`config.mk`:
```
export PLATFORM = asap7
export DESIGN_NAME = mem_rmw_aligner
export DESIGN_NICKNAME = d
export VERILOG_FILES = /design/src/rtl/mem_rmw_aligner.sv
export SDC_FILE = /design/constraint.sdc
export NUM_CORES = 1
export LEC_CHECK = 0
export BUFFER_PORTS_ARGS = -buffer_cell BUFx2_ASAP7_75t_R
export CELL_PAD_IN_SITES_DETAIL_PLACEMENT = 1
export CELL_PAD_IN_SITES_GLOBAL_PLACEMENT = 1
export CORE_MARGIN = 2
export CORE_UTILIZATION = 50
export CORNER = TC
export DETAILED_ROUTE_END_ITERATION = 6
export HOLD_SLACK_MARGIN = 8.0
export PLACE_DENSITY_LB_ADDON = 0.1
export SLEW_MARGIN = 20
export SYNTH_ARGS = -nofsm -noshare
export SYNTH_HDL_FRONTEND = slang
export SYNTH_SLANG_ARGS = --single-unit
```
`constraint.sdc`:
```
# times in ps, capacitances in fF
create_clock -name clk -period 910 [get_ports clk]
set_input_delay 182 -clock clk [delete_from_list [all_inputs] [get_ports clk]]
set_output_delay 182 -clock clk [all_outputs]
set_load 2 [all_outputs]
```
`src/rtl/mem_rmw_aligner.sv`:
```
// rtl/mem_rmw_aligner.sv - load/store alignment and read-modify-write unit for a RAM without byte enables
//
// Sits between the core data port and a word-wide synchronous RAM. Sub-word
// stores are done as read-modify-write. Accesses that straddle a word
// boundary are split into two word transactions (or flagged when
// MISALIGNED_EN=0).
//
// Ports:
//   clk, rst           clock, asynchronous active-high reset
//   req_*              request channel (valid/ready), LSB-aligned store data
//   resp_*             response channel (valid/ready), load data and error flag
//   mem_*              word-addressed RAM port; read data arrives the cycle after mem_re
module mem_rmw_aligner #(
    parameter int DATA_WIDTH    = 32,
    parameter int ADDR_WIDTH    = 32,
    parameter int MISALIGNED_EN = 1
) (
    input  logic                                            clk,
    input  logic                                            rst,
    input  logic                                            req_valid,
    output logic                                            req_ready,
    input  logic                                            req_we,
    input  logic [ADDR_WIDTH-1:0]                           req_addr,
    input  logic [1:0]                                      req_size,
    input  logic                                            req_signed,
    input  logic [DATA_WIDTH-1:0]                           req_wdata,
    output logic                                            resp_valid,
    input  logic                                            resp_ready,
    output logic [DATA_WIDTH-1:0]                           resp_rdata,
    output logic                                            resp_err,
    output logic [ADDR_WIDTH-$clog2(DATA_WIDTH/8)-1:0]      mem_addr,
    output logic                                            mem_re,
    output logic                                            mem_we,
    output logic [DATA_WIDTH-1:0]                           mem_wdata,
    input  logic [DATA_WIDTH-1:0]                           mem_rdata
);

    localparam int NB   = DATA_WIDTH / 8;
    localparam int OFFW = $clog2(NB);
    localparam int MAW  = ADDR_WIDTH - OFFW;

    typedef enum logic [2:0] {
        S_IDLE, S_RDA, S_RDB, S_WAIT, S_WAITB, S_WRA, S_WRB, S_RESP
    } state_t;

    state_t                r_state;
    state_t                w_next;
    logic                  r_we;
    logic                  r_signed;
    logic                  r_split;
    logic                  r_err;
    logic [1:0]            r_size;
    logic [OFFW-1:0]       r_off;
    logic [DATA_WIDTH-1:0] r_wdata;
    logic [DATA_WIDTH-1:0] r_buf_a;
    logic [DATA_WIDTH-1:0] r_buf_b;
    logic [MAW-1:0]        r_word_a;
    logic [MAW-1:0]        r_word_b;

    // Request decode, evaluated on the raw request so it can be latched on accept.
    logic                  w_accept;
    logic [3:0]            w_nbytes_in;
    logic [OFFW-1:0]       w_off_in;
    logic [MAW-1:0]        w_word_a_in;
    logic                  w_split_in;
    logic                  w_err_in;
    logic                  w_full_in;

    always_comb begin
        w_accept    = req_valid && (r_state == S_IDLE);
        w_nbytes_in = 4'd1 << req_size;
        w_off_in    = req_addr[OFFW-1:0];
        w_word_a_in = req_addr[ADDR_WIDTH-1:OFFW];
        w_split_in  = (int'(w_off_in) + int'(w_nbytes_in)) > NB;
        w_err_in    = (int'(w_nbytes_in) > NB) || (w_split_in && (MISALIGNED_EN == 0));
        // A store covering the whole word needs no read-back.
        w_full_in   = req_we && (int'(w_nbytes_in) == NB) && !w_split_in;
    end

    always_ff @(posedge clk or posedge rst) begin
        if (rst) begin
            r_state  <= S_IDLE;
            r_we     <= 1'b0;
            r_signed <= 1'b0;
            r_split  <= 1'b0;
            r_err    <= 1'b0;
            r_size   <= '0;
            r_off    <= '0;
            r_wdata  <= '0;
            r_buf_a  <= '0;
            r_buf_b  <= '0;
            r_word_a <= '0;
            r_word_b <= '0;
        end else begin
            r_state <= w_next;
            if (w_accept) begin
                r_we     <= req_we;
                r_signed <= req_signed;
                r_split  <= w_split_in;
                r_err    <= w_err_in;
                r_size   <= req_size;
                r_off    <= w_off_in;
                r_wdata  <= req_wdata;
                r_word_a <= w_word_a_in;
                r_word_b <= w_word_a_in + {{(MAW-1){1'b0}}, 1'b1};
            end
            // Read data trails mem_re by one cycle: RDB and WAIT see word A, WAITB sees word B.
            case (r_state)
                S_RDB, S_WAIT: r_buf_a <= mem_rdata;
                S_WAITB:       r_buf_b <= mem_rdata;
                default:       ;
            endcase
        end
    end

    always_comb begin
        w_next = r_state;
        case (r_state)
            S_IDLE:
                if (w_accept) begin
                    if (w_err_in)       w_next = S_RESP;
                    else if (w_full_in) w_next = S_WRA;
                    else                w_next = S_RDA;
                end
            S_RDA:   w_next = r_split ? S_RDB : S_WAIT;
            S_RDB:   w_next = S_WAITB;
            S_WAIT,
            S_WAITB: w_next = r_we ? S_WRA : S_RESP;
            S_WRA:   w_next = r_split ? S_WRB : S_RESP;
            S_WRB:   w_next = S_RESP;
            S_RESP:  if (resp_ready) w_next = S_IDLE;
            default: w_next = S_IDLE;
        endcase
    end

    // Load extraction from the {B,A} pair and lane merge for stores.
    logic [2*DATA_WIDTH-1:0] w_pair;
    logic [2*DATA_WIDTH-1:0] w_wpair;
    logic [DATA_WIDTH-1:0]   w_load;
    logic [DATA_WIDTH-1:0]   w_merge_a;
    logic [DATA_WIDTH-1:0]   w_merge_b;
    logic                    w_sign;

    always_comb begin
        int nb;
        int off;
        nb        = 1 << r_size;
        off       = int'(r_off);
        w_pair    = {r_buf_b, r_buf_a} >> (8 * r_off);
        w_wpair   = {{DATA_WIDTH{1'b0}}, r_wdata} << (8 * r_off);
        w_sign    = 1'b0;
        w_load    = '0;
        w_merge_a = r_buf_a;
        w_merge_b = r_buf_b;
        for (int b = 0; b < NB; b++) begin
            if (b == nb - 1) w_sign = r_signed & w_pair[8*b+7];
        end
        for (int b = 0; b < NB; b++) begin
            w_load[8*b +: 8] = (b < nb) ? w_pair[8*b +: 8] : {8{w_sign}};
            if ((b >= off) && (b < off + nb))
                w_merge_a[8*b +: 8] = w_wpair[8*b +: 8];
            if (NB + b < off + nb)
                w_merge_b[8*b +: 8] = w_wpair[DATA_WIDTH + 8*b +: 8];
        end
    end

    always_comb begin
        req_ready  = (r_state == S_IDLE);
        mem_re     = (r_state == S_RDA) || (r_state == S_RDB);
        mem_we     = (r_state == S_WRA) || (r_state == S_WRB);
        mem_addr   = '0;
        mem_wdata  = '0;
        resp_valid = (r_state == S_RESP);
        resp_err   = (r_state == S_RESP) && r_err;
        resp_rdata = '0;
        if ((r_state == S_RDA) || (r_state == S_WRA)) mem_addr = r_word_a;
        if ((r_state == S_RDB) || (r_state == S_WRB)) mem_addr = r_word_b;
        if (r_state == S_WRA) mem_wdata = w_merge_a;
        if (r_state == S_WRB) mem_wdata = w_merge_b;
        if ((r_state == S_RESP) && !r_we && !r_err) resp_rdata = w_load;
    end

endmodule

```
# ---- Yosys cells after proc, flatten, opt, wreduce, memory -nomap -nowiden
# Cells that the tools add are included.
dict set report classes {
  n_lt_le_gt_ge 17
  shift 4
  add_sub_neg 4
  n_reduce_logical 21
  n_eq_ne 13
  n_mux 29
  n_bitwise 4
}
# operator count
set op_table {}
lappend op_table {{$lt A3 B32 Y1 const A} 4}
lappend op_table {{$lt A4 B32 Y1 const A} 4}
lappend op_table {{$mux W32} 3}
lappend op_table {{$mux W8} 12}
lappend op_table {{$eq A3 B32 Y1 const A} 2}
lappend op_table {{$lt A1 B32 Y1 const A} 2}
lappend op_table {{$lt A2 B32 Y1 const A} 2}
lappend op_table {{$shl A32 B5 Y64} 1}
lappend op_table {{$shr A64 B5 Y32} 1}
lappend op_table {{$mux W30} 2}
lappend op_table {{$add A3 B32 Y32} 1}
lappend op_table {{$eq A2 B32 Y1 const A} 1}
lappend op_table {{$logic_not A32 Y1} 1}
lappend op_table {{$shl A1 B2 Y32 const A} 1}
lappend op_table {{$sub A32 B2 Y32 const B} 1}
lappend op_table {{$add A30 B1 Y30 const B} 1}
lappend op_table {{$pmux W3 S7} 1}
lappend op_table {{$eq A3 B3 Y1 const B} 4}
lappend op_table {{$mux W3} 4}
lappend op_table {{$logic_and A1 B1 Y1} 9}
lappend op_table {{$eq A3 B2 Y1 const B} 2}
lappend op_table {{$mux W1} 6}
lappend op_table {{$add A2 B4 Y5} 1}
lappend op_table {{$gt A5 B3 Y1 const B} 1}
lappend op_table {{14 further kinds} 25}
dict set report totals {
  output_inout_bits 99
  elab_cells 104
  ff_bits 167
  input_bits 104
}

# ---- Longest topological paths before layout
# Gate-level depths: netlist of run 1.
dict set report logic_depth {
  depth_word 9
  mapped_depth 9
  ltp_nobuf 4
}

# ---- Worst setup path after synthesis of run 1
# Ideal clock, no wire load.
dict set report synth_path {
  path_kind {register -> output}
  start {register r_off[0]}
  end {output port resp_rdata[21]}
  setup_slack_ps 479.7
  stages_incl_launch_ff 8
  t_required_ps 728.0
  n_path_buf 3
  arrival_ps 248.3
  path_cell_list {DFFASRHQNx1 BUFx6f NAND2x1 OA211x2 OA21x2 BUFx4f BUFx3 OA31x2}
}
dict set report synth_via {
  elab_chain_len 8
  word_cells_on_any_way 11
  cone_classes {shift: 1; mux: 6; bitwise: 4}
}
# item line
set synth_rtl {}
lappend synth_rtl {{from (decl)} 53} ;# logic [OFFW-1:0] r_off;
lappend synth_rtl {{from (signal assigned)} 102} ;# r_off <= w_off_in;
lappend synth_rtl {{$shr A64 B5 Y32 (*)} 149} ;# w_pair = {r_buf_b, r_buf_a} >> (8 * r_off);
lappend synth_rtl {{$and A1 B1 Y1} 156} ;# if (b == nb - 1) w_sign = r_signed & w_pair[8*b+7];
lappend synth_rtl {{$mux W1 (4 in a row)} 156}
lappend synth_rtl {{$mux W8 (*)} 159} ;# w_load[8*b +: 8] = (b < nb) ? w_pair[8*b +: 8] : {8{w_sign}};
lappend synth_rtl {{$mux W32 (*)} 180} ;# if ((r_state == S_RESP) && !r_we && !r_err) resp_rdata = w_load;
lappend synth_rtl {{to (decl)} 29} ;# output logic [DATA_WIDTH-1:0] resp_rdata,
# Mark *: on every way between the ends. The rest lies on a longest branch, timed or not.

# ---- Final worst setup path of run 1
dict set report layout_path {
  start {register r_off[0]}
  end {output port resp_rdata[25]}
}
# The elaborated chain is that of the path after synthesis.

==> results of run 1 <==
power groups by stage:
| stage | registers [W] | clock network [W] | logic (W) |
|---|---|---|---|
| finish | 0.000535 | 0.000191 | 0.00101 |
| global route | 0.000541 | 0.000199 | 0.00104 |
| CTS | 0.000534 | 0.000193 | 0.000999 |
| detailed placement | 0.000539 | 0 | 0.000995 |
| global placement | 0.000538 | 0 | 0.000984 |
| floorplan | 0.000498 | 0 | 0.000856 |
layout by cell type (no fill, tap or decap), drive strengths merged, types with 14 or more instances in the layout:
cell / count
TIEHI: 167
AO32: 38
AO21: 52
AND3: 30
OA31: 17
NAND2: 225
OA21: 200
BUF: 241
AND4: 26
DFFASRHQN: 167
NOR2: 17
AOI21: 14
INV: 112
OR2: 34
OA211: 97
OAI22: 42
OR3: 28
AOI211: 14
stage by stage:
step | utilization [%] | instance area (sq um)
after global placement | 56.4 | 188
after floorplan | - | 178
after CTS | 58.2 | 194
after global routing | 58.5 | 195
final | 58.5 | 195
after detailed placement | 56.5 | 188
cell families after synthesis:
group / after synthesis
compound gates: 481
simple gates: 381
buf+inv: 216
flops: 167
xor+xnor: 13
other cells: 1
critical path: cells and delay by family, from the launching register on:
kind | cells | cell delay (ps)
compound gates | 3 | 91
flops | 1 | 144
buf+inv | 3 | 143
simple gates | 1 | 20
final cells by class:
| type | count | area [sq um] | share of cell area (%) |
|---|---|---|---|
| clock inverter | 13 | 1.97 | 1.01 |
| clock buffer | 19 | 3.78 | 1.94 |
| timing repair buffer | 222 | 17.5 | 8.99 |
| tie | 167 | 7.30 | 3.75 |
| multi-input combinational | 875 | 92.5 | 47.5 |
| sequential | 167 | 63.3 | 32.5 |
| tap | 134 | 3.91 | 2.01 |
| inverter | 102 | 4.56 | 2.34 |
per-layer routing:
metal  global-route usage (%)  part of all wire, %  vias up
M6                          0                    0        0
M4                       4.01                   11      174
M3                       25.2                   50      944
M1                          -                    -     4861
M7                          0                    0        -
M2                       25.5                   34     7812
M5                       3.95                  4.7        0
sequential cells by signal, indices dropped and copies added, names as in the netlist:
register and flops:
r_word_b 30, r_buf_a 32, r_wdata 32, r_we 1, r_state 3, r_err 1
r_size 2, r_signed 1, r_word_a 30, r_buf_b 32, r_split 1, r_off 2
path summary, 6_finish.rpt:
| kind | from | end | cells after the start |
|---|---|---|---|
| setup / recovery | r_off[0] | resp_rdata[25] | 7 |
| setup reg to reg | r_state[1] | r_state[1] | 5 |
| hold / removal | r_word_b[2] | r_word_b[2] | 1 |
| hold reg to reg | r_word_b[2] | r_word_b[2] | 1 |
| max in group asynchronous | rst | r_wdata[2] | 5 |
| min in group asynchronous | rst | r_word_a[6] | 2 |
==> results.toml, run 1 <==
[route]
drt_first_pass_iters = 4
wire_per_inst_um = 3.05
m2_length_mm = 1.76
antenna_left = 0
routed_wl_mm = 5.19
drt_iter0_markers = 438
routed-wl-m4_um = 587
drc_errors = 0
num_vias = 13800
avgViaCountPerCell = 8.12
wl_m3_mm = 2.60

[timing]
finalHoldViolCount = 0
post-route-period-util_pct = 79.2
setup_slack_ps = 189
fin_skew_ps = 5.88
whs_ps = 60.0
maxSlewHeadroom_pct = 29.1
rsz0062_at_grt = "false"
worstMarginPinSlew_ps = 227
setup_viol = 0
drv_slew = 0
fin_crit_ps = 721
tns_ps = 0
fmax_ghz = 1.39

[pwr]
seqPwrFrac_pct = 30.9
power_w = 0.00173
switching_share_pct = 43.1
p_switching_w = 0.000746
p_per_area_nw_per_um2 = 8890
p_int_w = 0.000986
leakagePower_nw = 136
share_comb_of_total_power_pct = 58.1
irDropWorstVdd_v = 0.00261
clkPwrFrac_pct = 11.0

[synth]
async_flop_share_pct = 100
synth-xor-area-share_pct = 1.22
yosysSeqAreaShare_pct = 37.1
synth-simple-area-share_pct = 20.4
synthAdderAreaFrac_pct = 0
synth_compound_area_share_pct = 32.6
netlist_area_sq_um = 171
synthTopCellsByArea = "DFFASRHQNx1 (37%), OA21x2 (12%), NAND2x1 (11%)"
yosys.area.top_type = "DFFASRHQNx1"
synth_seq_cells = 167
syn_inst = 1259
syn_area_per_cell_sq_um = 0.136
synthMostInstantiatedCell = "NAND2x1"
synth_top_area_share_pct = 37.1
yosysWarnings = 1
synth-main-ff-cell = "DFFASRHQNx1"
synth_cell_types = 39
ys_top_cells_by_count = "NAND2x1 (224), OA21x2 (200), DFFASRHQNx1 (167)"
synth_comb_area_leader = "compound AO/OA/AOI/OAI gates"

[final_layout]
n_fill_cell = 2465
layout.nets = 1656
antennaDiodeCount = 0
final_layout_size_suffix_gt1_share_pct = 40.4
layout.cells.non_filler = 1699
area_growth_syn_to_layout_pct = 14.2

[setup_path]
start_kind = "flip-flop"
critPathMaxFanout = 69
cp_slowest_cell = "DFFASRHQNx1"
crit_top_cell = "BUFx6f"
worstPathRequired_ps = 728
cp_slowest_stage_delay_ps = 144
cp_cell_sequence = "BUFx6f -> BUFx6f -> NAND2x1 -> OA211x2 -> OA21x2 -> OA31x2 -> BUFx2"
r2r_setup_slack_ps = 506
path_class = "reg2out"
arrival_ps = 539
crit_path_end_kind = "output pin"

[clock_tree]
cts_buffers = 17
clk_latency_ps = 89
htreeDepth = 4
cts_hold_buf = 0
cts_tree = "done"
cts_setup_buffers = 0
cts_root_buf = "BUFx4"
clkTransAtPathRegs_ps = 18
cts.sinks = 167
ctsResizeCount = 0
clk_path_buf_depth = 2

[floorplan]
core-area_sq_um = 333
die_area_sq_um = 505
ios = 203
start_util_pct = 51.2
core.rowCount = 67
fp.dieH_um = 22.5
die_w_um = 22.5

[placement]
dp_worst_setup_slack_ps = 314
port_buffers = 202
dp.cells = 1665
dp_hpwl_mm = 3.87
gp_congestion = 0.589

[global_routing]
gr-total-overflow = 0
grt_pass1_vias = 12700
grt_pass1_wl_mm = 7.62
grt_max_degree = 117
grtUsageTotal_pct = 12.1

[run]
drv_cap = 0

[outcome]
status = "complete, no violations"

[hold_path]
hold_class = "reg2reg"
Note: power is estimated with default switching activity, not from simulation.
==> inputs of run 2 (changes only) <==
--- a/config.mk
+++ b/config.mk
@@ -9,7 +9,7 @@
 export CELL_PAD_IN_SITES_DETAIL_PLACEMENT = 1
 export CELL_PAD_IN_SITES_GLOBAL_PLACEMENT = 1
 export CORE_MARGIN = 2
-export CORE_UTILIZATION = 50
+export CORE_UTILIZATION = 46
 export CORNER = TC
 export DETAILED_ROUTE_END_ITERATION = 6
 export HOLD_SLACK_MARGIN = 8.0
==> constraint.sdc (replaced) <==
# times in ps, capacitances in fF
create_clock -name clk -period 730 [get_ports clk]
set_input_delay 146 -clock clk [delete_from_list [all_inputs] [get_ports clk]]
set_output_delay 146 -clock clk [all_outputs]
set_load 2 [all_outputs]
==> results.toml, run 2 (synthesis results as in run 1) <==
[outcome]
status = "complete, no violations"

[pwr]
p_per_area_nw_per_um2 = 11200
irDropWorstVdd_v = 0.00272
leakagePower_nw = 135

[final_layout]
area_growth_syn_to_layout_pct = 13.7
regArea_sq_um = 63.3
final_common_cell = "NAND2x1"
final_cell_mix = "NAND2x1 (224), BUFx2 (203), OA21x2 (200)"
post-route-util_pct = 53.6
layout.nets = 1655
final_layout_size_suffix_gt1_share_pct = 40.4
antennaDiodeCount = 0
reg_top3 = "r_buf_a: 32 flops, r_buf_b: 32 flops, r_wdata: 32 flops"
stdcell_area_sq_um = 194
multi_input_area_sq_um = 92.5
n_fill_cell = 2588

[route]
drt_first_pass_iters = 4
drt_iter0_markers = 356
wire_per_inst_um = 3.11
antenna_left = 0
routed_wl_mm = 5.30
drc_errors = 0
avgViaCountPerCell = 8.05
num_vias = 13700

[clock_tree]
cts_setup_buffers = 0
cts_buffers = 17
cts_tree = "done"
htreeDepth = 4
cts_root_buf = "BUFx4"
clk_path_buf_depth = 2
clkTransAtPathRegs_ps = 20
cts_hold_buf = 0
ctsResizeCount = 0
cts.sinks = 167
clk_latency_ps = 88

[timing]
maxSlewHeadroom_pct = 21.2
finalHoldViolCount = 0
fmax_ghz = 1.59
setup_viol = 0
worstMarginPinSlew_ps = 252
fin_crit_ps = 628
post-route-period-util_pct = 86.0
drv_slew = 0
tns_ps = 0
fin_skew_ps = 5.99
rsz0062_at_grt = "false"

[run]
drv_cap = 0

[setup_path]
critPathMaxFanout = 62
arrival_ps = 482
worstPathRequired_ps = 584
start_kind = "flip-flop"
path_class = "reg2out"
crit_path_end_kind = "output pin"

[floorplan]
die_area_sq_um = 541
start_util_pct = 47.1
ios = 203
fp.dieH_um = 23.3
die_w_um = 23.3
core.rowCount = 70
core-area_sq_um = 362

[global_routing]
gr-total-overflow = 0
grt_pass1_wl_mm = 7.68
grt_pass1_vias = 12300
grt_max_degree = 96
grtUsageTotal_pct = 11.5

[placement]
port_buffers = 202
gp_congestion = 0.618
dp_hpwl_mm = 4.02
placed_area_sq_um = 188

[hold_path]
hold_class = "reg2reg"
## run 2: cell count changes in the layout (fill, tap and decap cells not counted), moves of 2 or more
| cell | previous run | this run |
|---|---|---|
| BUFx24 | 2 | 0 |
| BUFx3 | 12 | 15 |
| BUFx6f | 6 | 4 |
| BUFx8 | 0 | 2 |
| CKINVDCx5p33 | 2 | 0 |
| INVx3 | 5 | 3 |
## run 2: layout make-up
class,instances,area share (%)
clock buffer,21,2.06
clock inverter,11,0.864
inverter,102,2.35
multi-input combinational,875,47.7
sequential,167,32.6
tap,140,2.10
tie,167,3.76
timing repair buffer,221,8.57
## run 2: worst paths after layout
kind,slack [ps],depth (start not counted),endpoint,from
hold / removal,61,1,r_word_b[8],r_word_b[8]
min in group asynchronous,91,2,r_buf_b[30],rst
max in group asynchronous,461,3,r_wdata[20],rst
setup reg to reg,326,5,r_word_b[21],r_state[1]
hold reg to reg,61,1,r_word_b[8],r_word_b[8]
setup / recovery,102,7,resp_rdata[25],r_off[0]
## run 2: layer usage
layer  GRT usage [%]  part of all wire (%)  up-vias  wire length [um]
M3              23.6                    49      946              2610
M7                 0                     0        -                 0
M5              3.20                   4.2        0               223
M4              4.29                    12      150               610
M2              25.0                    35     7766              1860
M6                 0                     0        0                 0
M1                 -                     -     4859                 -
## run 2: worst max-delay path: stages, from the launching register on
cell and delay (ps):
DFFASRHQNx1 133, BUFx6f 54, BUFx6f 44, NAND2x1 21
OA211x2 41, OA21x2 26, OA31x2 24, BUFx2 23
## run 2: through the flow
step	setup slack [ps]	std cells	hold slack, ps	power, W
6_report	102	1704	60.8	0.00217
2_1_floorplan	129	1425	58.6	0.00169
3_3_place_gp	209	1672	60.3	0.00192
3_5_place_dp	204	1672	61.1	0.00193
5_1_grt	84.5	1704	63.0	0.00224
4_1_cts	108	1704	60.6	0.00217
## run 2: power by group
part	internal (W)	leakage, nW	switching [W]
Sequential	0.000484	31.1	0.000189
Clock	0.000123	7.57	0.000121
Combinational	0.000626	95.8	0.000630
==> inputs of run 3 (changes only) <==
--- a/config.mk
+++ b/config.mk
@@ -6,14 +6,12 @@
 export NUM_CORES = 1
 export LEC_CHECK = 0
 export BUFFER_PORTS_ARGS = -buffer_cell BUFx2_ASAP7_75t_R
-export CELL_PAD_IN_SITES_DETAIL_PLACEMENT = 1
-export CELL_PAD_IN_SITES_GLOBAL_PLACEMENT = 1
 export CORE_MARGIN = 2
-export CORE_UTILIZATION = 46
+export CORE_UTILIZATION = 59
 export CORNER = TC
 export DETAILED_ROUTE_END_ITERATION = 6
 export HOLD_SLACK_MARGIN = 8.0
-export PLACE_DENSITY_LB_ADDON = 0.1
+export PLACE_DENSITY = 0.84
 export SLEW_MARGIN = 20
 export SYNTH_ARGS = -nofsm -noshare
 export SYNTH_HDL_FRONTEND = slang
==> results.toml, run 3 (synthesis results as in run 1) <==
[floorplan]
start_util_pct = 60.3
core.rowCount = 62
die_area_sq_um = 441
die_w_um = 21.0
fp.dieH_um = 21.0
ios = 203
core-area_sq_um = 283

[setup_path]
worstPathRequired_ps = 584
critPathMaxFanout = 71
arrival_ps = 468
path_class = "reg2out"
crit_path_end_kind = "output pin"
start_kind = "flip-flop"

[clock_tree]
cts.sinks = 167
cts_buffers = 17
clk_latency_ps = 88
cts_root_buf = "BUFx4"
clkTransAtPathRegs_ps = 18
clk_path_buf_depth = 2
cts_tree = "done"
htreeDepth = 4
cts_setup_buffers = 0
ctsResizeCount = 0
cts_hold_buf = 0

[timing]
post-route-period-util_pct = 84.1
fin_crit_ps = 614
setup_slack_ps = 116
rsz0062_at_grt = "false"
fin_skew_ps = 6.26
fmax_ghz = 1.63
maxSlewHeadroom_pct = 30.8
drv_slew = 0
finalHoldViolCount = 0
setup_viol = 0
worstMarginPinSlew_ps = 222
tns_ps = 0

[global_routing]
grt_max_degree = 174
gr-total-overflow = 0
grt_pass1_vias = 11800
grtUsageTotal_pct = 12.1
grt_pass1_wl_mm = 6.75

[route]
m2_length_mm = 1.43
wire_per_inst_um = 2.70
drc_errors = 0
routed-wl-m4_um = 712
num_vias = 13500
drt_first_pass_iters = 4
routed_wl_mm = 4.54
drt_iter0_markers = 461
wl_m3_mm = 2.22
antenna_left = 0
avgViaCountPerCell = 8.03

[placement]
port_buffers = 202
gp_congestion = 0.625
dp_worst_setup_slack_ps = 215
dp_hpwl_mm = 3.40

[pwr]
p_per_area_nw_per_um2 = 11000
leakagePower_nw = 135
irDropWorstVdd_v = 0.00385

[final_layout]
antennaDiodeCount = 0
area_growth_syn_to_layout_pct = 13.6
layout.nets = 1652
reg_top3 = "r_buf_a: 32 flops, r_buf_b: 32 flops, r_wdata: 32 flops"
final_common_cell = "NAND2x1"
final_layout_size_suffix_gt1_share_pct = 40.2
final_cell_mix = "NAND2x1 (224), BUFx2 (203), OA21x2 (200)"

[outcome]
status = "complete, no violations"

[hold_path]
hold_class = "reg2reg"

[run]
drv_cap = 0
[run 3: area by class of cell]
type / count / area, sq um
repair buffers: 218 / 17.4
multi-input cells: 875 / 92.5
inverters: 102 / 4.56
clock inverters: 8 / 0.977
tie cells: 167 / 7.30
clock buffers: 22 / 4.20
flip-flops and latches: 167 / 63.3
well taps: 124 / 3.62
fillers: 1509 / 89.1
[run 3: worst paths after layout]
check	start	end	slack, ps	cells past startpoint
setup / recovery	r_off[1]	mem_wdata[20]	116	6
hold / removal	r_word_b[2]	r_word_b[2]	61	1
setup reg to reg	r_state[1]	r_buf_b[18]	313	5
hold reg to reg	r_word_b[2]	r_word_b[2]	61	1
max in group asynchronous	rst	r_wdata[21]	549	3
min in group asynchronous	rst	r_word_a[5]	66	2
[run 3: worst max-delay path, cell delays in order (launching register included)]
cell	delay (ps)
DFFASRHQNx1	60
BUFx3	80
OR3x1	79
OAI21x1	64
OAI22x1	26
AO32x1	33
BUFx2	24
[run 3: report_power, final]
| group | internal [W] | switching (W) | leakage [nW] |
|---|---|---|---|
| logic | 0.000628 | 0.000618 | 97.2 |
| clock network | 0.000124 | 0.000107 | 7.13 |
| registers | 0.000484 | 0.000174 | 31.1 |
[run 3: layer usage]
layer	global-route usage [%]	up-vias	part of all wire [%]
M1	-	4851	-
M2	25.8	7305	31
M3	24.7	1232	49
M4	5.66	123	16
M5	3.22	0	3.9
M6	0	0	0
M7	0	-	0
[run 3: through the flow]
stage / cells / total power, W / util [%] / instance area [sq um] / hold WS, ps
after floorplan: 1425 / 0.00169 / - / 178 / 58.6
after global placement: 1650 / 0.00188 / 66.2 / 187 / 60.4
after detailed placement: 1650 / 0.00189 / 66.2 / 187 / 61.4
after CTS: 1680 / 0.00212 / 68.1 / 193 / 60.9
after global routing: 1683 / 0.00220 / 68.5 / 194 / 60.8
final: 1683 / 0.00214 / 68.5 / 194 / 60.6
